Note: the PDK is modified. The flow below ran on IHP SG13G2 with a modified .lib file, in which the cells' delays, pin capacitances and power were randomly rescaled. The results are therefore not those of the original IHP SG13G2. The other PDK files (.lef, .gds, wire RC) are unchanged.

## src/rtl/slavespi_mb.sv

```systemverilog
`timescale 1ns/1ps
// slavespi_mb: AVR-facing SPI slave in the fclk domain.
//   Register-number phase (cs high) collects a register number; data phase
//   (cs low) transfers bytes to/from a window of NREGS config registers with
//   address auto-increment, or to a stream FIFO (valid/ready) with overflow
//   tracking, or to the stream control/status register.
// Ports:
//   fclk, rst_n           system clock, async active-low reset
//   spics_n/spick/spido   AVR SPI chip select, clock, MOSI (asynchronous)
//   spidi                 AVR MISO (shift register bit 0)
//   status_in             byte returned during the register-number phase
//   cfg_out/cfg_stb       config registers (reg k at [8k+7:8k]) and write pulses
//   st_data/st_valid      FIFO head byte and not-empty flag
//   st_ready              fabric pop request
//   st_level/st_ovf       FIFO occupancy and sticky overflow flag
module slavespi_mb #(
  parameter int         NREGS     = 8,
  parameter logic [7:0] REGBASE   = 8'h50,
  parameter logic [7:0] STREAMREG = 8'h70,
  parameter int         FIFO_AW   = 4
) (
  input  logic                 fclk,
  input  logic                 rst_n,
  input  logic                 spics_n,
  input  logic                 spick,
  input  logic                 spido,
  output logic                 spidi,
  input  logic [7:0]           status_in,
  output logic [8*NREGS-1:0]   cfg_out,
  output logic [NREGS-1:0]     cfg_stb,
  output logic [7:0]           st_data,
  output logic                 st_valid,
  input  logic                 st_ready,
  output logic [FIFO_AW:0]     st_level,
  output logic                 st_ovf
);
  localparam int         PW      = FIFO_AW + 1;
  localparam int         DEPTH   = 1 << FIFO_AW;
  localparam logic [8:0] NREGS9  = 9'(NREGS);
  localparam logic [8:0] DEPTH9  = 9'(DEPTH);
  localparam logic [7:0] CTRLREG = STREAMREG + 8'd1;

  logic [2:0]              cs_sync_q, sck_sync_q, sdo_sync_q;
  logic [7:0]              regnum_q, regnum_d, addr_q, addr_d;
  logic [7:0]              rx_q, rx_d, shift_q, shift_d;
  logic [2:0]              cnt_q, cnt_d;
  logic [NREGS-1:0][7:0]   cfg_q, cfg_d;
  logic [NREGS-1:0]        stb_pend_q, stb_pend_d, cfg_stb_q;
  logic [DEPTH-1:0][7:0]   mem_q, mem_d;
  logic [PW-1:0]           wptr_q, wptr_d, rptr_q, rptr_d, level_q, level_d;
  logic [7:0]              st_data_q, st_data_d;
  logic                    st_valid_q, ovf_q, ovf_d;

  logic       cs_rise_s, cs_fall_s, sck_rise_s, sdo_s;
  logic       reg_edge_s, data_edge_s, byte_done_s;
  logic [7:0] rx_full_s, off_s;
  logic       in_win_s, is_stream_s, is_ctrl_s;
  logic       wr_en_s, push_s, ctrl_s, flush_s, ovf_clr_s;
  logic       full_s, pop_s, push_ok_s, push_rej_s;

  // Byte presented on MISO for a given working address.
  function automatic logic [7:0] readback(input logic [7:0] a,
                                          input logic [NREGS-1:0][7:0] regs,
                                          input logic [PW-1:0] lvl,
                                          input logic ovf);
    logic [7:0] off;
    logic [8:0] free;
    logic [7:0] rb;
    off  = a - REGBASE;
    free = DEPTH9 - 9'(lvl);
    rb   = 8'hFF;
    if ({1'b0, off} < NREGS9) begin
      for (int k = 0; k < NREGS; k++) begin
        rb = (off == 8'(k)) ? regs[k] : rb;
      end
    end else if (a == STREAMREG) begin
      rb = (free > 9'd255) ? 8'hFF : free[7:0];
    end else if (a == CTRLREG) begin
      rb = {ovf, 2'b00, 5'(lvl)};
    end else begin
      rb = 8'hFF;
    end
    return rb;
  endfunction

  // Edges are taken from the two oldest synchroniser stages.
  assign cs_rise_s   = cs_sync_q[1] & ~cs_sync_q[2];
  assign cs_fall_s   = ~cs_sync_q[1] & cs_sync_q[2];
  assign sck_rise_s  = sck_sync_q[1] & ~sck_sync_q[2];
  assign sdo_s       = sdo_sync_q[2];
  // sck edges coinciding with a cs transition belong to neither phase.
  assign reg_edge_s  = sck_rise_s & cs_sync_q[2] & cs_sync_q[1];
  assign data_edge_s = sck_rise_s & ~cs_sync_q[2] & ~cs_sync_q[1];
  assign byte_done_s = data_edge_s & (cnt_q == 3'd7);
  assign rx_full_s   = {sdo_s, rx_q[7:1]};

  // off_s wraps for addresses below REGBASE, so one compare covers the window.
  assign off_s       = addr_q - REGBASE;
  assign in_win_s    = ({1'b0, off_s} < NREGS9);
  assign is_stream_s = (addr_q == STREAMREG);
  assign is_ctrl_s   = (addr_q == CTRLREG);
  assign wr_en_s     = byte_done_s & in_win_s;
  assign push_s      = byte_done_s & ~in_win_s & is_stream_s;
  assign ctrl_s      = byte_done_s & ~in_win_s & ~is_stream_s & is_ctrl_s;
  assign flush_s     = ctrl_s & rx_full_s[0];
  assign ovf_clr_s   = ctrl_s & rx_full_s[1];

  assign full_s      = (wptr_q[FIFO_AW] != rptr_q[FIFO_AW]) &&
                       (wptr_q[FIFO_AW-1:0] == rptr_q[FIFO_AW-1:0]);
  assign pop_s       = st_valid_q & st_ready;
  // A full FIFO still takes a push when the head leaves in the same cycle.
  assign push_ok_s   = push_s & (~full_s | pop_s);
  assign push_rej_s  = push_s & ~push_ok_s;

  // Next-state logic for the SPI engine, config window and FIFO.
  always_comb begin
    if (cs_rise_s) regnum_d = 8'h00;
    else if (reg_edge_s) regnum_d = {sdo_s, regnum_q[7:1]};
    else regnum_d = regnum_q;

    if (cs_fall_s) cnt_d = 3'd0;
    else if (data_edge_s) cnt_d = cnt_q + 3'd1;
    else cnt_d = cnt_q;

    if (data_edge_s) rx_d = rx_full_s;
    else rx_d = rx_q;

    if (cs_fall_s) addr_d = regnum_q;
    else if (byte_done_s && (in_win_s || !(is_stream_s || is_ctrl_s))) addr_d = addr_q + 8'd1;
    else addr_d = addr_q;

    for (int k = 0; k < NREGS; k++) begin
      cfg_d[k]      = (wr_en_s && (off_s == 8'(k))) ? rx_full_s : cfg_q[k];
      stb_pend_d[k] = wr_en_s && (off_s == 8'(k));
    end

    // Flush wins: both pointers collapse onto the write pointer.
    if (flush_s) begin
      wptr_d = wptr_q;
      rptr_d = wptr_q;
    end else begin
      wptr_d = wptr_q + PW'(push_ok_s);
      rptr_d = rptr_q + PW'(pop_s);
    end
    level_d = wptr_d - rptr_d;

    mem_d = mem_q;
    if (push_ok_s && !flush_s) mem_d[wptr_q[FIFO_AW-1:0]] = rx_full_s;
    else mem_d = mem_q;
    st_data_d = mem_d[rptr_d[FIFO_AW-1:0]];

    // An overflow in the same cycle as a clear keeps the flag set.
    if (push_rej_s) ovf_d = 1'b1;
    else if (ovf_clr_s) ovf_d = 1'b0;
    else ovf_d = ovf_q;

    if (cs_rise_s) shift_d = status_in;
    else if (cs_fall_s || byte_done_s) shift_d = readback(addr_d, cfg_q, level_d, ovf_d);
    else if (reg_edge_s || data_edge_s) shift_d = {1'b0, shift_q[7:1]};
    else shift_d = shift_q;
  end

  // State registers; cs sync resets high and sck low so reset creates no edge.
  always_ff @(posedge fclk or negedge rst_n) begin
    if (!rst_n) begin
      cs_sync_q  <= 3'b111;
      sck_sync_q <= 3'b000;
      sdo_sync_q <= 3'b000;
      regnum_q   <= 8'h00;
      addr_q     <= 8'h00;
      rx_q       <= 8'h00;
      shift_q    <= 8'h00;
      cnt_q      <= 3'd0;
      cfg_q      <= '0;
      stb_pend_q <= '0;
      cfg_stb_q  <= '0;
      mem_q      <= '0;
      wptr_q     <= '0;
      rptr_q     <= '0;
      level_q    <= '0;
      st_data_q  <= 8'h00;
      st_valid_q <= 1'b0;
      ovf_q      <= 1'b0;
    end else begin
      cs_sync_q  <= {cs_sync_q[1:0], spics_n};
      sck_sync_q <= {sck_sync_q[1:0], spick};
      sdo_sync_q <= {sdo_sync_q[1:0], spido};
      regnum_q   <= regnum_d;
      addr_q     <= addr_d;
      rx_q       <= rx_d;
      shift_q    <= shift_d;
      cnt_q      <= cnt_d;
      cfg_q      <= cfg_d;
      stb_pend_q <= stb_pend_d;
      cfg_stb_q  <= stb_pend_q;
      mem_q      <= mem_d;
      wptr_q     <= wptr_d;
      rptr_q     <= rptr_d;
      level_q    <= level_d;
      st_data_q  <= st_data_d;
      st_valid_q <= (level_d != '0);
      ovf_q      <= ovf_d;
    end
  end

  assign spidi    = shift_q[0];
  assign cfg_out  = cfg_q;
  assign cfg_stb  = cfg_stb_q;
  assign st_data  = st_data_q;
  assign st_valid = st_valid_q;
  assign st_level = level_q;
  assign st_ovf   = ovf_q;
endmodule
```

## config.mk

```make
export PLATFORM = ihp-sg13g2
export DESIGN_NAME = slavespi_mb
export DESIGN_NICKNAME = d
export VERILOG_FILES = /design/src/rtl/slavespi_mb.sv
export SDC_FILE = /design/constraint.sdc
export NUM_CORES = 1
export LEC_CHECK = 0
export BUFFER_PORTS_ARGS = -buffer_cell sg13g2_buf_2
export CORE_MARGIN = 35
export CORE_UTILIZATION = 40
export DETAILED_ROUTE_END_ITERATION = 16
export GPL_ROUTABILITY_DRIVEN = 0
export GPL_TIMING_DRIVEN = 0
export HOLD_SLACK_MARGIN = 0.02
export LIB_FILES = /design/modified/sg13g2_stdcell_typ_1p20V_25C.lib
export PLACE_DENSITY = 0.69
export SYNTH_ARGS = -nofsm -noshare
export SYNTH_HDL_FRONTEND = slang
export SYNTH_SLANG_ARGS = --single-unit
```

## constraint.sdc

```tcl
create_clock -name fclk -period 3.2 [get_ports fclk]
set_input_delay 0 -clock fclk [delete_from_list [all_inputs] [get_ports fclk]]
set_output_delay 0 -clock fclk [all_outputs]
set_load 0.01 [all_outputs]
```

## ihp-sg13g2_excerpts/config.mk

```make
# Some lines of ihp-sg13g2/config.mk
# The design's config.mk overrides what is set with ?=.
export DONT_USE_CELLS += \
sg13g2_lgcp_1 \
sg13g2_sighold \
sg13g2_slgcp_1 \
sg13g2_dfrbp_2
export IO_PLACER_V ?= Metal2
export IO_PLACER_H ?= Metal3
export CORE_MARGIN ?= 17.5
export PLACE_DENSITY ?= 0.65
export MIN_ROUTING_LAYER    ?= Metal2
export MAX_ROUTING_LAYER    ?= Metal5
```

## ihp-sg13g2_excerpts/tech.lef

```lef
# Some lines of ihp-sg13g2/lef/sg13g2_tech.lef
LAYER Metal2
  TYPE ROUTING ;
  DIRECTION VERTICAL ;
  PITCH 0.48 ;
  WIDTH 0.20 ;
END Metal2
LAYER Metal3
  TYPE ROUTING ;
  DIRECTION HORIZONTAL ;
  PITCH 0.42 ;
  WIDTH 0.20 ;
END Metal3
LAYER Metal4
  TYPE ROUTING ;
  DIRECTION VERTICAL ;
  PITCH 0.48 ;
  WIDTH 0.20 ;
END Metal4
LAYER Metal5
  TYPE ROUTING ;
  DIRECTION HORIZONTAL ;
  PITCH 0.42 ;
  WIDTH 0.20 ;
END Metal5
# Some lines of ihp-sg13g2/lef/sg13g2_stdcell.lef
SITE CoreSite
  CLASS CORE ;
  SIZE 0.48 BY 3.78 ;
END CoreSite
```

## ihp-sg13g2_excerpts/setRC.tcl

```tcl
# Some lines of ihp-sg13g2/setRC.tcl
# Resistance in kohm and capacitance in pF, per um of wire. Final timing uses extracted values instead.
set_layer_rc -layer Metal2 -resistance 2.53519E-03 -capacitance 1.69121E-04
set_layer_rc -layer Metal3 -resistance 1.54329E-03 -capacitance 1.82832E-04
set_layer_rc -layer Metal4 -resistance 6.31424E-04 -capacitance 1.66454E-04
set_layer_rc -layer Metal5 -resistance 6.84051E-04 -capacitance 8.57431E-05
set_wire_rc -signal -resistance 2.07259E-03 -capacitance 1.73072E-04
set_wire_rc -clock -resistance 2.48603E-03 -capacitance 1.44812E-04
```

## ihp-sg13g2_excerpts/modified/cells.lib

```liberty
/* modified .lib (not the original values) */
/* An excerpt, not the whole library; the values are the modified ones that the flow read. Cells:
   for some kinds of gate, the type with the most total area after synthesis of run 1. Some cells of
   the worst setup path after layout of run 1 are included. Delay tables are given for some arcs of
   that path, cut to the rows and columns near its slews and loads. Where several tables fit an
   arc's edges, the slowest sets its delay; tables that set no delay on this path are left out. The
   other tables are samples, cut to their first index points. Other cells, attributes and tables are
   omitted. */
/* /design/modified/sg13g2_stdcell_typ_1p20V_25C.lib (modified) */
library (sg13g2_stdcell_typ_1p20V_25C) {
  delay_model : table_lookup;
  capacitive_load_unit (1,pf);
  leakage_power_unit : "1pW";
  time_unit : "1ns";
  voltage_unit : "1V";
  input_threshold_pct_fall : 50;
  input_threshold_pct_rise : 50;
  nom_voltage : 1.2;
  output_threshold_pct_fall : 50;
  output_threshold_pct_rise : 50;
  slew_lower_threshold_pct_fall : 20;
  slew_lower_threshold_pct_rise : 20;
  slew_upper_threshold_pct_fall : 80;
  slew_upper_threshold_pct_rise : 80;
  power_lut_template (POWER_7x7ds1) {
    variable_1 : input_transition_time;
    variable_2 : total_output_net_capacitance;
  }
  lu_table_template (TIMING_DELAY_7x7ds1) {
    variable_1 : input_net_transition;
    variable_2 : total_output_net_capacitance;
  }
  power_lut_template (passive_POWER_7x1ds1) {
    variable_1 : input_transition_time;
  }
  cell (sg13g2_a21oi_1) {
    area : 9.072;
    cell_leakage_power : 136.228;
    pin (Y) {
      direction : "output";
      function : "!((A1*A2)+B1)";
    }
    pin (A1) {
      direction : "input";
      capacitance : 0.00280295;
    }
    pin (A2) {
      direction : "input";
      capacitance : 0.00283603;
    }
    pin (B1) {
      direction : "input";
      capacitance : 0.00267681;
    }
  }
  cell (sg13g2_a22oi_1) {
    area : 10.8486;
    pin (Y) {
      direction : "output";
      function : "!((A1*A2)+(B1*B2))";
      timing () {
        related_pin : "A1";
        timing_sense : negative_unate;
        timing_type : combinational;
        when : "(A2 * B1)";
        cell_rise (TIMING_DELAY_7x7ds1) {
          index_1 ("0.0186, 0.0966");
          index_2 ("0.001, 0.0234");
          values ( \
            "0.0930095, 0.319146", \
            "0.141088, 0.376432" \
          );
        }
      }
    }
    pin (A1) {
      direction : "input";
      capacitance : 0.00288636;
    }
    pin (A2) {
      direction : "input";
      capacitance : 0.00287899;
    }
    pin (B1) {
      direction : "input";
      capacitance : 0.00282522;
    }
    pin (B2) {
      direction : "input";
      capacitance : 0.00280431;
    }
  }
  cell (sg13g2_and2_1) {
    area : 9.072;
    cell_leakage_power : 275.22;
    pin (X) {
      direction : "output";
      function : "(A*B)";
      timing () {
        related_pin : "A";
        timing_sense : positive_unate;
        timing_type : combinational;
        cell_fall (TIMING_DELAY_7x7ds1) {
          index_1 ("0.0186, 0.0966");
          index_2 ("0.001, 0.0234");
          values ( \
            "0.0997935, 0.198767", \
            "0.159189, 0.260631" \
          );
        }
      }
    }
    pin (A) {
      direction : "input";
      capacitance : 0.00289852;
    }
    pin (B) {
      direction : "input";
      capacitance : 0.00289118;
    }
  }
  cell (sg13g2_buf_1) {
    area : 7.2576;
    cell_leakage_power : 207.396;
    pin (X) {
      direction : "output";
      function : "A";
      timing () {
        related_pin : "A";
        timing_sense : positive_unate;
        timing_type : combinational;
        cell_rise (TIMING_DELAY_7x7ds1) {
          index_1 ("0.0966, 0.174");
          index_2 ("0.001, 0.0234");
          values ( \
            "0.122802, 0.220857", \
            "0.153606, 0.252753" \
          );
        }
      }
      internal_power () {
        related_pin : "A";
        rise_power (POWER_7x7ds1) {
          index_1 ("0.0186, 0.0966");
          index_2 ("0.001, 0.0234");
          values ( \
            "0.00582871, 0.00624691", \
            "0.00555191, 0.00589469" \
          );
        }
      }
    }
    pin (A) {
      direction : "input";
      capacitance : 0.0026708;
    }
  }
  cell (sg13g2_dfrbpq_1) {
    area : 48.9888;
    cell_leakage_power : 980.191;
    pin (Q) {
      direction : "output";
      function : "IQ";
    }
    pin (CLK) {
      direction : "input";
      capacitance : 0.00337901;
      internal_power () {
        rise_power (passive_POWER_7x1ds1) {
          index_1 ("0.0186, 0.0966, 0.174");
          values ( \
            "0.0114887, 0.0110869, 0.0111144" \
          );
        }
      }
    }
    pin (D) {
      direction : "input";
      capacitance : 0.00173194;
    }
    pin (RESET_B) {
      direction : "input";
      capacitance : 0.00620573;
    }
    ff (IQ,IQN) {
      clear : "RESET_B'";
      clocked_on : "CLK";
      next_state : "D";
    }
  }
  cell (sg13g2_dfrbpq_2) {
    area : 50.8032;
    pin (Q) {
      direction : "output";
      function : "IQ";
      timing () {
        related_pin : "CLK";
        timing_sense : non_unate;
        timing_type : rising_edge;
        cell_fall (TIMING_DELAY_7x7ds1) {
          index_1 ("0.0186, 0.0966");
          index_2 ("0.001, 0.0468");
          values ( \
            "0.310241, 0.426254", \
            "0.380134, 0.496014" \
          );
        }
      }
    }
    pin (CLK) {
      direction : "input";
      capacitance : 0.00339045;
    }
    pin (D) {
      direction : "input";
      capacitance : 0.0017364;
    }
    pin (RESET_B) {
      direction : "input";
      capacitance : 0.00625948;
    }
    ff (IQ,IQN) {
      clear : "RESET_B'";
      clocked_on : "CLK";
      next_state : "D";
    }
  }
  cell (sg13g2_inv_1) {
    area : 5.4432;
    cell_leakage_power : 148.058;
    pin (Y) {
      direction : "output";
      function : "!(A)";
      timing () {
        related_pin : "A";
        timing_sense : negative_unate;
        timing_type : combinational;
        cell_rise (TIMING_DELAY_7x7ds1) {
          index_1 ("0.0186, 0.0966");
          index_2 ("0.001, 0.0234");
          values ( \
            "0.0353713, 0.146023", \
            "0.0685134, 0.219092" \
          );
        }
      }
    }
    pin (A) {
      direction : "input";
      capacitance : 0.00252336;
    }
  }
  cell (sg13g2_mux2_1) {
    area : 18.144;
    cell_leakage_power : 342.411;
    pin (X) {
      direction : "output";
      function : "(!S*A0)+(S*A1)";
      timing () {
        related_pin : "A0";
        timing_sense : positive_unate;
        timing_type : combinational;
        cell_rise (TIMING_DELAY_7x7ds1) {
          index_1 ("0.0186, 0.0966, 0.174");
          index_2 ("0.001, 0.0234, 0.039");
          values ( \
            "0.0816506, 0.154637, 0.200513", \
            "0.118354, 0.191684, 0.23766", \
            "0.14333, 0.217583, 0.263707" \
          );
        }
      }
      internal_power () {
        related_pin : "S";
        rise_power (POWER_7x7ds1) {
          index_1 ("0.0186, 0.0966");
          index_2 ("0.001, 0.0234");
          values ( \
            "0.00762449, 0.00794419", \
            "0.00754776, 0.00785125" \
          );
        }
      }
    }
    pin (A0) {
      direction : "input";
      capacitance : 0.00266933;
    }
    pin (A1) {
      direction : "input";
      capacitance : 0.00276923;
    }
    pin (S) {
      direction : "input";
      capacitance : 0.0048483;
    }
  }
  cell (sg13g2_nand2_1) {
    area : 7.2576;
    cell_leakage_power : 99.9321;
    pin (Y) {
      direction : "output";
      function : "!(A*B)";
    }
    pin (A) {
      direction : "input";
      capacitance : 0.00297251;
    }
    pin (B) {
      direction : "input";
      capacitance : 0.00306746;
    }
  }
  cell (sg13g2_nand2b_2) {
    area : 14.5152;
    pin (Y) {
      direction : "output";
      function : "!(!A_N*B)";
      timing () {
        related_pin : "A_N";
        timing_sense : positive_unate;
        timing_type : combinational;
        cell_fall (TIMING_DELAY_7x7ds1) {
          index_1 ("0.0186, 0.0966");
          index_2 ("0.001, 0.0468");
          values ( \
            "0.105267, 0.235291", \
            "0.152984, 0.283289" \
          );
        }
      }
    }
    pin (A_N) {
      direction : "input";
      capacitance : 0.00226567;
    }
    pin (B) {
      direction : "input";
      capacitance : 0.00578413;
    }
  }
  cell (sg13g2_nor2_2) {
    area : 10.8864;
    pin (Y) {
      direction : "output";
      function : "!(A+B)";
      timing () {
        related_pin : "B";
        timing_sense : negative_unate;
        timing_type : combinational;
        cell_fall (TIMING_DELAY_7x7ds1) {
          index_1 ("0.0966, 0.174");
          index_2 ("0.001, 0.0234, 0.039");
          values ( \
            "0.0390196, 0.0879203, 0.110534", \
            "0.0490676, 0.113993, 0.142919" \
          );
        }
      }
    }
    pin (A) {
      direction : "input";
      capacitance : 0.00661578;
    }
    pin (B) {
      direction : "input";
      capacitance : 0.00638892;
    }
  }
  cell (sg13g2_nor3_1) {
    area : 9.072;
    cell_leakage_power : 119.806;
    pin (Y) {
      direction : "output";
      function : "!(A+B+C)";
    }
    pin (A) {
      direction : "input";
      capacitance : 0.00343252;
    }
    pin (B) {
      direction : "input";
      capacitance : 0.00344538;
    }
    pin (C) {
      direction : "input";
      capacitance : 0.00330459;
    }
  }
  cell (sg13g2_o21ai_1) {
    area : 9.072;
    cell_leakage_power : 178.562;
    pin (Y) {
      direction : "output";
      function : "!((A1+A2)*B1)";
      timing () {
        related_pin : "A2";
        timing_sense : negative_unate;
        timing_type : combinational;
        cell_rise (TIMING_DELAY_7x7ds1) {
          index_1 ("0.0186, 0.0966, 0.174, 0.3294");
          index_2 ("0.001, 0.0234");
          values ( \
            "0.0619928, 0.229346", \
            "0.0931712, 0.267112", \
            "0.115055, 0.304003", \
            "0.146626, 0.372582" \
          );
        }
      }
    }
    pin (A1) {
      direction : "input";
      capacitance : 0.00370871;
    }
    pin (A2) {
      direction : "input";
      capacitance : 0.00367466;
    }
    pin (B1) {
      direction : "input";
      capacitance : 0.00353059;
    }
  }
  cell (sg13g2_or4_1) {
    area : 14.5152;
    cell_leakage_power : 167.547;
    pin (X) {
      direction : "output";
      function : "(A+B+C+D)";
      timing () {
        related_pin : "C";
        timing_sense : positive_unate;
        timing_type : combinational;
        cell_fall (TIMING_DELAY_7x7ds1) {
          index_1 ("0.0186, 0.0966, 0.174, 0.3294");
          index_2 ("0.001, 0.0234, 0.039, 0.0648");
          values ( \
            "0.256007, 0.389431, 0.453795, 0.549147", \
            "0.295472, 0.42988, 0.493983, 0.58897", \
            "0.328376, 0.464099, 0.52828, 0.624565", \
            "0.380731, 0.521045, 0.586252, 0.683404" \
          );
        }
      }
    }
    pin (A) {
      direction : "input";
      capacitance : 0.00274312;
    }
    pin (B) {
      direction : "input";
      capacitance : 0.00264698;
    }
    pin (C) {
      direction : "input";
      capacitance : 0.00261225;
    }
    pin (D) {
      direction : "input";
      capacitance : 0.00252523;
    }
  }
  cell (sg13g2_xnor2_1) {
    area : 14.5152;
    cell_leakage_power : 231.773;
    pin (Y) {
      direction : "output";
      function : "!(A^B)";
      timing () {
        related_pin : "A";
        timing_sense : non_unate;
        timing_type : combinational;
        cell_rise (TIMING_DELAY_7x7ds1) {
          index_1 ("0.0186, 0.0966, 0.174");
          index_2 ("0.001, 0.0234");
          values ( \
            "0.0766985, 0.262845", \
            "0.115532, 0.308202", \
            "0.139657, 0.347377" \
          );
        }
      }
    }
    pin (A) {
      direction : "input";
      capacitance : 0.00612775;
    }
    pin (B) {
      direction : "input";
      capacitance : 0.00554626;
    }
  }
}
```

(results with the modified .lib)
[The excerpt's cells in the synthesized netlist of run 1]
Instances and area
  dfrbpq_1: number 276, total area 13520.9 µm²
  mux2_1: number 233, total area 4227.6 µm²
  buf_1: number 72, total area 522.5 µm²
  nand2_1: number 53, total area 384.7 µm²
  o21ai_1: number 40, total area 362.9 µm²
  nor3_1: number 31, total area 281.2 µm²
  a21oi_1: number 29, total area 263.1 µm²
  xnor2_1: number 14, total area 203.2 µm²
  inv_1: number 26, total area 141.5 µm²
  a22oi_1: number 11, total area 119.3 µm²
  and2_1: number 9, total area 81.6 µm²
  or4_1: number 4, total area 58.1 µm²
  nand2b_2: number 1, total area 14.5 µm²
  other types (25): number 248, total area 3882.8 µm²
  total: number 1047, total area 24064.0 µm²

[Slew, load and delay along the final worst setup path of run 1]
With extracted wires. A load is pins plus wire; the timer also models wire resistance, so a delay can differ from the table's value at that load.
Launch
  path kind: register to register
  clock arrival at the launching flip-flop: 0.5266 ns
Arc by arc
  dfrbpq_2: pins CLK->Q, edge in and out rise->fall, input wire delay 0.0000 ns, input transition 0.0420 ns, load 0.0186 pF, cell delay 0.3758 ns
  buf_8: pins A->X, edge in and out fall->fall, input wire delay 0.0002 ns, input transition 0.0767 ns, load 0.0239 pF, cell delay 0.1463 ns
  nand2b_2: pins A_N->Y, edge in and out fall->fall, input wire delay 0.0001 ns, input transition 0.0384 ns, load 0.0176 pF, cell delay 0.1644 ns
  buf_1: pins A->X, edge in and out fall->fall, input wire delay 0.0002 ns, input transition 0.1211 ns, load 0.0083 pF, cell delay 0.1632 ns
  or4_1: pins C->X, edge in and out fall->fall, input wire delay 0.0001 ns, input transition 0.0550 ns, load 0.0326 pF, cell delay 0.4457 ns
  or4_1: pins C->X, edge in and out fall->fall, input wire delay 0.0012 ns, input transition 0.2016 ns, load 0.0111 pF, cell delay 0.3991 ns
  o21ai_1: pins A2->Y, edge in and out fall->rise, input wire delay 0.0001 ns, input transition 0.1053 ns, load 0.0111 pF, cell delay 0.1746 ns
  buf_1: pins A->X, edge in and out rise->rise, input wire delay 0.0001 ns, input transition 0.1556 ns, load 0.0111 pF, cell delay 0.1908 ns
  nand4_1: pins A->Y, edge in and out rise->fall, input wire delay 0.0001 ns, input transition 0.0839 ns, load 0.0118 pF, cell delay 0.2107 ns
  buf_1: pins A->X, edge in and out fall->fall, input wire delay 0.0001 ns, input transition 0.2075 ns, load 0.0094 pF, cell delay 0.1974 ns
  a21oi_2: pins A1->Y, edge in and out fall->rise, input wire delay 0.0001 ns, input transition 0.0637 ns, load 0.0091 pF, cell delay 0.1406 ns
  nor2_2: pins B->Y, edge in and out rise->fall, input wire delay 0.0001 ns, input transition 0.1292 ns, load 0.0115 pF, cell delay 0.0692 ns
  and2_1: pins A->X, edge in and out fall->fall, input wire delay 0.0002 ns, input transition 0.0541 ns, load 0.0107 pF, cell delay 0.1702 ns
  buf_8: pins A->X, edge in and out fall->fall, input wire delay 0.0001 ns, input transition 0.0765 ns, load 0.0295 pF, cell delay 0.1491 ns
  a22oi_1: pins A1->Y, edge in and out fall->rise, input wire delay 0.0004 ns, input transition 0.0411 ns, load 0.0086 pF, cell delay 0.1843 ns
  a221oi_1: pins B2->Y, edge in and out rise->fall, input wire delay 0.0001 ns, input transition 0.2052 ns, load 0.0039 pF, cell delay 0.2096 ns
End of the path
  arrival time: 3.9210 ns
  data required time: 3.4178 ns
  path slack: -0.5032 ns

(results with the modified .lib)
==> results of run 1 <==
==> state kept, by name, indices dropped and copies added, names as in the netlist <==
signal and count:
wptr_q 5, mem_q 128, sdo_sync_q 3, rptr_q 5
sck_sync_q 3, rx_q 7, stb_pend_q 8, st_level 5
addr_q 8, regnum_q 8, cfg_stb 8, cfg_out 64
st_data 8, st_ovf 1, shift_q 8, cnt_q 3
st_valid 1, cs_sync_q 3
==> path summary, 6_finish.rpt <==
check                                     endpoint  slack [ns]  depth (start not counted)
min                        sck_sync_q[0]$_DFF_PN0_        0.19                          2
min in group asynchronous      mem_q[90]$_DFF_PN0_        0.44                          3
max                         shift_q[2]$_DFFE_PN0P_       -0.50                         15
max reg2reg                 shift_q[2]$_DFFE_PN0P_       -0.50                         15
min reg2reg                 cs_sync_q[1]$_DFF_PN1_        0.37                          0
max in group asynchronous  cfg_out[23]$_DFFE_PN0P_        1.37                          6
==> power groups by stage <==
stage,logic (uW),registers (uW),clock network [uW]
floorplan,1400,5100,0
global placement,1900,5180,0
detailed placement,2040,5100,0
CTS,2270,5040,3260
global route,2450,5050,3390
finish,2320,5040,3250
==> critical path: stages, from the launching register on <==
cell and delay, ns:
dfrbpq_2 0.38, buf_8 0.15, nand2b_2 0.16, buf_1 0.16, or4_1 0.45, or4_1 0.40
o21ai_1 0.17, buf_1 0.19, nand4_1 0.21, buf_1 0.20, a21oi_2 0.14, nor2_2 0.07
and2_1 0.17, buf_8 0.15, a22oi_1 0.18, a221oi_1 0.21
==> cell usage in the layout, fill, tap and decap left out, types with 13 or more instances in the layout <==
master,n
buf_2,136
nand2_1,46
buf_1,213
nor2_1,28
xor2_1,13
a21oi_1,21
inv_1,24
nand3_1,31
nand4_1,13
mux2_1,231
buf_4,21
o21ai_1,40
buf_8,42
dfrbpq_1,265
buf_16,41
mux4_1,44
nor3_1,29
nand2b_1,15
xnor2_1,14
==> per-stage QoR <==
| step | TNS [ns] | utilization (%) |
|---|---|---|
| after global routing | -8.089 | 49.79 |
| after floorplan | -0.02068 | - |
| after CTS | -2.554 | 49.27 |
| after detailed placement | -56.60 | 43.47 |
| final | -4.970 | 49.79 |
| after global placement | -970.34 | 42.20 |
==> cell families after synthesis <==
kind of cell	synth area share, %
multiplexers	24.53
flip-flops	56.19
AND/OR/NAND/NOR	9.191
buffers and inverters	4.275
AO/OA/AOI/OAI	4.183
XOR/XNOR	1.629
==> synth_stat cells <==
library cell / n
inv_1: 26
a221oi_1: 10
xor2_1: 13
xnor2_1: 14
and2_2: 1
nand2b_1: 16
nor3_2: 3
nor4_2: 4
dfrbpq_1: 276
buf_2: 19
inv_4: 1
a21o_1: 8
nand3_1: 31
buf_8: 4
nand3b_1: 5
and2_1: 9
and3_1: 6
or4_1: 4
nor2b_1: 9
and4_1: 1
nand4_1: 13
mux4_1: 44
a21oi_2: 1
a21oi_1: 29
buf_1: 72
mux2_1: 233
nand2_2: 1
or2_1: 5
o21ai_1: 40
nor4_1: 8
nand2b_2: 1
nor3_1: 31
a22oi_1: 11
or3_1: 4
nand2_1: 53
buf_4: 5
nor2_1: 34
inv_2: 2
==> final cells by class <==
type | instances | share of cell area, %
flip-flops and latches | 276 | 45.92
repair buffers | 332 | 10.69
plain buffers | 82 | 3.095
clock buffers | 50 | 6.953
inverters | 29 | 0.6030
multi-input cells | 642 | 32.74
==> metal layers <==
layer / GRT usage [%] / routed length, um / vias to the layer above / share of wire (%)
Metal2: 17.11 / 27450 / 4685 / 49
Metal4: 0.3253 / 2395 / 0 / 4.3
Metal5: 0 / 0 / - / 0
Metal3: 12.18 / 25900 / 296 / 46
Metal1: - / - / 4754 / -
==> what timing repair did <==
action / in CTS / in global routing
pin swaps: 44 / 41
setup buffers: 95 / 30
resized for setup: 126 / 47
endpoints found under the setup margin: 215 / 62
endpoints found under the hold margin: 11 / 0
hold buffers: 11 / 0
==> flow_summary.yaml, run 1 <==
synth:
  syn_area_sq_um: 24060
  yosysTopAreaCell: "dfrbpq_1"
  syn_area_per_cell_sq_um: 22.98
  synth_cell_types: 38
  yosys_warnings: 1
  synth_top_area_share_pct: 56.19
  syn-num-nets: 1061
  synth_cells: 1047
  synth.area.top_cells: "dfrbpq_1 (56%), mux2_1 (18%), mux4_1 (7.0%)"
  ys_ff_latch: 276
  seq_area_frac_synth_pct: 56.19
power:
  ir_drop_mv: 12.24
  power_switching_share_pct: 22.05
  pwr-share-seq_pct: 47.5
  power_uw: 10610
  p_clk_share_pct: 30.6
  leakagePower_uw: 4.105
  p_per_area_nw_per_um2: 359.8
  intPower_uw: 8266
  p_comb_share_pct: 21.9
  p_sw_uw: 2340
finish:
  regArea_sq_um: 13540
  post-route-cell-area_sq_um: 29490
  drive_above_1_share_pct: 21.12
  instances_no_fill: 1411
  antenna_cells: 0
  multi_input_area_sq_um: 9654
  syn_to_final_growth_pct: 22.54
  nNetsFinal: 1421
  n_fill_cell: 3122
sta:
  finalSetupViolCount: 19
  setup_ws_ns: -0.5032
  fin_crit_sh_pct: 115.7
  max-slew-margin-rel_pct: 78.77
  fin_skew_ns: 0.02108
  max_clock_freq_mhz: 270.0
  drv_fanout: 0
  final_max_slew_viol_count: 0
  timing.final.crit_period_ns: 3.703
  worst_slew_pin_slew_ns: 0.5324
  hold_viol_final: 0
  rsz0062_at_grt: "true"
  hold-worst-slack_ns: 0.1882
worst_setup_path:
  crit_start: "addr_q[2]$_DFF_PN0_"
  path_class: "register to register"
  critPathArrivalTime_ns: 3.92
  crit_required_ns: 3.42
  r2r_start: "addr_q[2]$_DFF_PN0_"
  start_kind: "register"
  crit_fanout: 6
  end_kind: "register"
floorplan:
  rows: 64
  die_h_um: 315.3
  io_pins: 102
  core_area_sq_um: 59220
  die_width_um: 315.3
  nWellTaps: 0
  initial_core_util_pct: 40.63
  die-area_sq_um: 99400
clock_network:
  cts.clk_slew.worst_paths_ns: 0.04
  cts_htree_levels: 3
  cts_buffers: 44
  insertion_delay_ns: 0.54
  cts_tree: "built"
  cts_buffer_depth: 3
  cts_num_sinks: 276
  clockRootBuffer: "buf_8"
routing:
  drt-total-wl_mm: 55.74
  wire_per_inst_um: 39.51
  final_antenna_net_count: 0
  viasPerCell: 6.899
  drt_first_pass_iters: 5
  first_iter_violations: 600
  vias: 9735
  drc: 0
placed_design:
  io_buffers: 101
  dpl.cell_count: 1252
  dp_hpwl_mm: 40.42
  post-place-ws_ns: -1.545
  placedInstanceArea_sq_um: 25740
grt:
  grt_pass1_vias: 10369
  grt_max_degree: 9
  grt_overflow: 0
  grt_pass1_wl_mm: 81.83
  antenna_found_initial: 0
  track_usage_pct: 7.280
hold_path:
  hold_path_startpoint: "spick"
  hold_class: "primary input to register"
flow_run:
  cap_violations: 0
outcome:
  violations: "negative setup slack"
  status: "complete, but fails checks"
(Power assumes the default switching activity.)
==> run 2: changes to the inputs <==
--- a/config.mk
+++ b/config.mk
@@ -14,6 +14,7 @@
 export HOLD_SLACK_MARGIN = 0.02
 export LIB_FILES = /design/modified/sg13g2_stdcell_typ_1p20V_25C.lib
 export PLACE_DENSITY = 0.69
+export RECOVER_POWER = 25
 export SYNTH_ARGS = -nofsm -noshare
 export SYNTH_HDL_FRONTEND = slang
 export SYNTH_SLANG_ARGS = --single-unit
==> constraint.sdc (replaced) <==
create_clock -name fclk -period 3 [get_ports fclk]
set_input_delay 0 -clock fclk [delete_from_list [all_inputs] [get_ports fclk]]
set_output_delay 0 -clock fclk [all_outputs]
set_load 0.01 [all_outputs]
(results with the modified .lib)
==> run 2 against run 1 <==
Net effect:
- the flow still finishes with violations (negative setup slack)
- wire length down 0.82%
- fmax up 3.3%
- first-iteration DRC count up 0.83%
- total power up 6.5%
==> flow_summary.yaml, run 2 (synthesis gave the netlist of run 1 again) <==
routing:
  final_antenna_net_count: 0
  wire_per_inst_um: 39.98
  viasPerCell: 6.988
  first_iter_violations: 605
  drt_first_pass_iters: 4
  drt-total-wl_mm: 55.29
  drc: 0
  vias: 9664
clock_network:
  clockRootBuffer: "buf_8"
  cts_buffers: 44
  cts.clk_slew.worst_paths_ns: 0.05
  cts_tree: "built"
  cts_htree_levels: 3
  insertion_delay_ns: 0.54
  cts_num_sinks: 276
  cts_buffer_depth: 3
finish:
  largest_reg_flops: 128
  regMostFlops: "mem_q"
  syn_to_final_growth_pct: 20.92
  fin_util_pct: 49.13
  drive_above_1_share_pct: 16.92
  mostFrequentLayoutCells: "dfrbpq_1 (266), buf_1 (245), mux2_1 (232), buf_2 (81), nand2_1 (47)"
  post-route-cell-area_sq_um: 29100
  antenna_cells: 0
  nNetsFinal: 1393
  final_common_cell: "dfrbpq_1"
sta:
  hold_viol_final: 0
  final_max_slew_viol_count: 0
  drv_fanout: 0
  finalSetupViolCount: 20
  hold-worst-slack_ns: 0.06180
  fin_crit_sh_pct: 119.5
  worst_slew_pin_slew_ns: 0.5202
  rsz0062_at_grt: "true"
  max_clock_freq_mhz: 278.9
  setup_ws_ns: -0.5857
  fin_skew_ns: 0.02656
  max-slew-margin-rel_pct: 79.26
  tns_ns: -9.019
  timing.final.crit_period_ns: 3.586
flow_run:
  cap_violations: 0
floorplan:
  nWellTaps: 0
  initial_core_util_pct: 40.63
  rows: 64
  die-area_sq_um: 99400
  core_area_sq_um: 59220
  die_h_um: 315.3
  die_width_um: 315.3
  io_pins: 102
grt:
  grt_overflow: 0
  grt_pass1_vias: 10211
  grt.busiest_layer: "Metal2"
  metal2_usage_pct: 16.83
  track_usage_pct: 7.159
  antenna_found_initial: 0
  grt_use_metal4_pct: 0.2440
  grt_max_degree: 9
  grt_pass1_wl_mm: 80.64
  grtUsagemetal3_pct: 12.04
placed_design:
  dp_hpwl_mm: 40.47
  io_buffers: 101
  placedInstanceArea_sq_um: 25760
power:
  ir_drop_mv: 9.337
  p_clk_share_pct: 30.7
  pwr-share-seq_pct: 47.6
  leakagePower_uw: 4.106
  power_switching_share_pct: 22.06
  p_sw_uw: 2493
  intPower_uw: 8804
  p_comb_share_pct: 21.7
  p_per_area_nw_per_um2: 388.4
outcome:
  violations: "negative setup slack"
  status: "complete, but fails checks"
worst_setup_path:
  crit_fanout: 6
  path_class: "register to register"
  start_kind: "register"
  critPathArrivalTime_ns: 3.90
  end_kind: "register"
  crit_required_ns: 3.32
hold_path:
  hold_class: "primary input to register"
-- run 2: per-stage QoR --
step | total power [uW] | worst slack, ns | instances
6_report | 11300 | -0.5857 | 1383
5_1_grt | 11580 | -0.7887 | 1383
4_1_cts | 11180 | -0.5506 | 1354
3_5_place_dp | 7594 | -1.742 | 1253
3_3_place_gp | 7539 | -3.925 | 1148
2_1_floorplan | 6936 | -0.2118 | 1047
-- run 2: layout make-up --
| cell class | count | area [sq um] |
|---|---|---|
| buffer | 87 | 907.2 |
| timing repair buffer | 299 | 2771 |
| sequential | 276 | 13540 |
| multi-input combinational | 642 | 9660 |
| clock buffer | 50 | 2050 |
| fill | 3207 | 30120 |
| inverter | 29 | 170.6 |
-- run 2: timing repair --
action,4_1_cts,5_1_grt
hold endpoints to repair,10,0
setup buffers,56,31
cloned,0,0
endpoints found under the setup margin,219,174
resized for setup,119,27
hold buffers,10,0
pin swaps,36,29
-- run 2: path summary, 6_finish.rpt --
path,startpoint,end,slack [ns],cells past startpoint
worst max-delay path,addr_q[2]$_DFF_PN0_,shift_q[1]$_DFFE_PN0P_,-0.59,15
worst min-delay path,status_in[1],shift_q[1]$_DFFE_PN0P_,0.06,4
worst max register to register,addr_q[2]$_DFF_PN0_,shift_q[1]$_DFFE_PN0P_,-0.59,15
worst min register to register,cs_sync_q[0]$_DFF_PN1_,cs_sync_q[1]$_DFF_PN1_,0.37,0
max in group asynchronous,rst_n,cfg_stb[0]$_DFF_PN0_,0.80,7
min in group asynchronous,rst_n,mem_q[90]$_DFF_PN0_,0.39,3
-- run 2: critical path, stage by stage (launching register included) --
cell	delay [ns]
dfrbpq_2	0.36
buf_8	0.13
nand2b_2	0.15
buf_2	0.17
or4_1	0.46
buf_2	0.22
nor4_2	0.20
a21oi_2	0.24
o21ai_1	0.24
nand3_1	0.15
mux2_1	0.18
and2_1	0.18
buf_8	0.15
buf_1	0.13
and3_1	0.15
or4_1	0.24
-- run 2: metal layers --
| metal | vias up | wire length, um |
|---|---|---|
| Metal2 | 4698 | 27370 |
| Metal5 | - | 17 |
| Metal1 | 4687 | - |
| Metal4 | 4 | 2013 |
| Metal3 | 275 | 25890 |
-- run 2: power groups by stage --
stage	sequential, uW	combinational, uW	clock, uW
final	5380	2450	3470
after global routing	5390	2590	3610
after CTS	5380	2330	3480
after detailed placement	5440	2150	0
after global placement	5530	2010	0
after floorplan	5440	1490	0
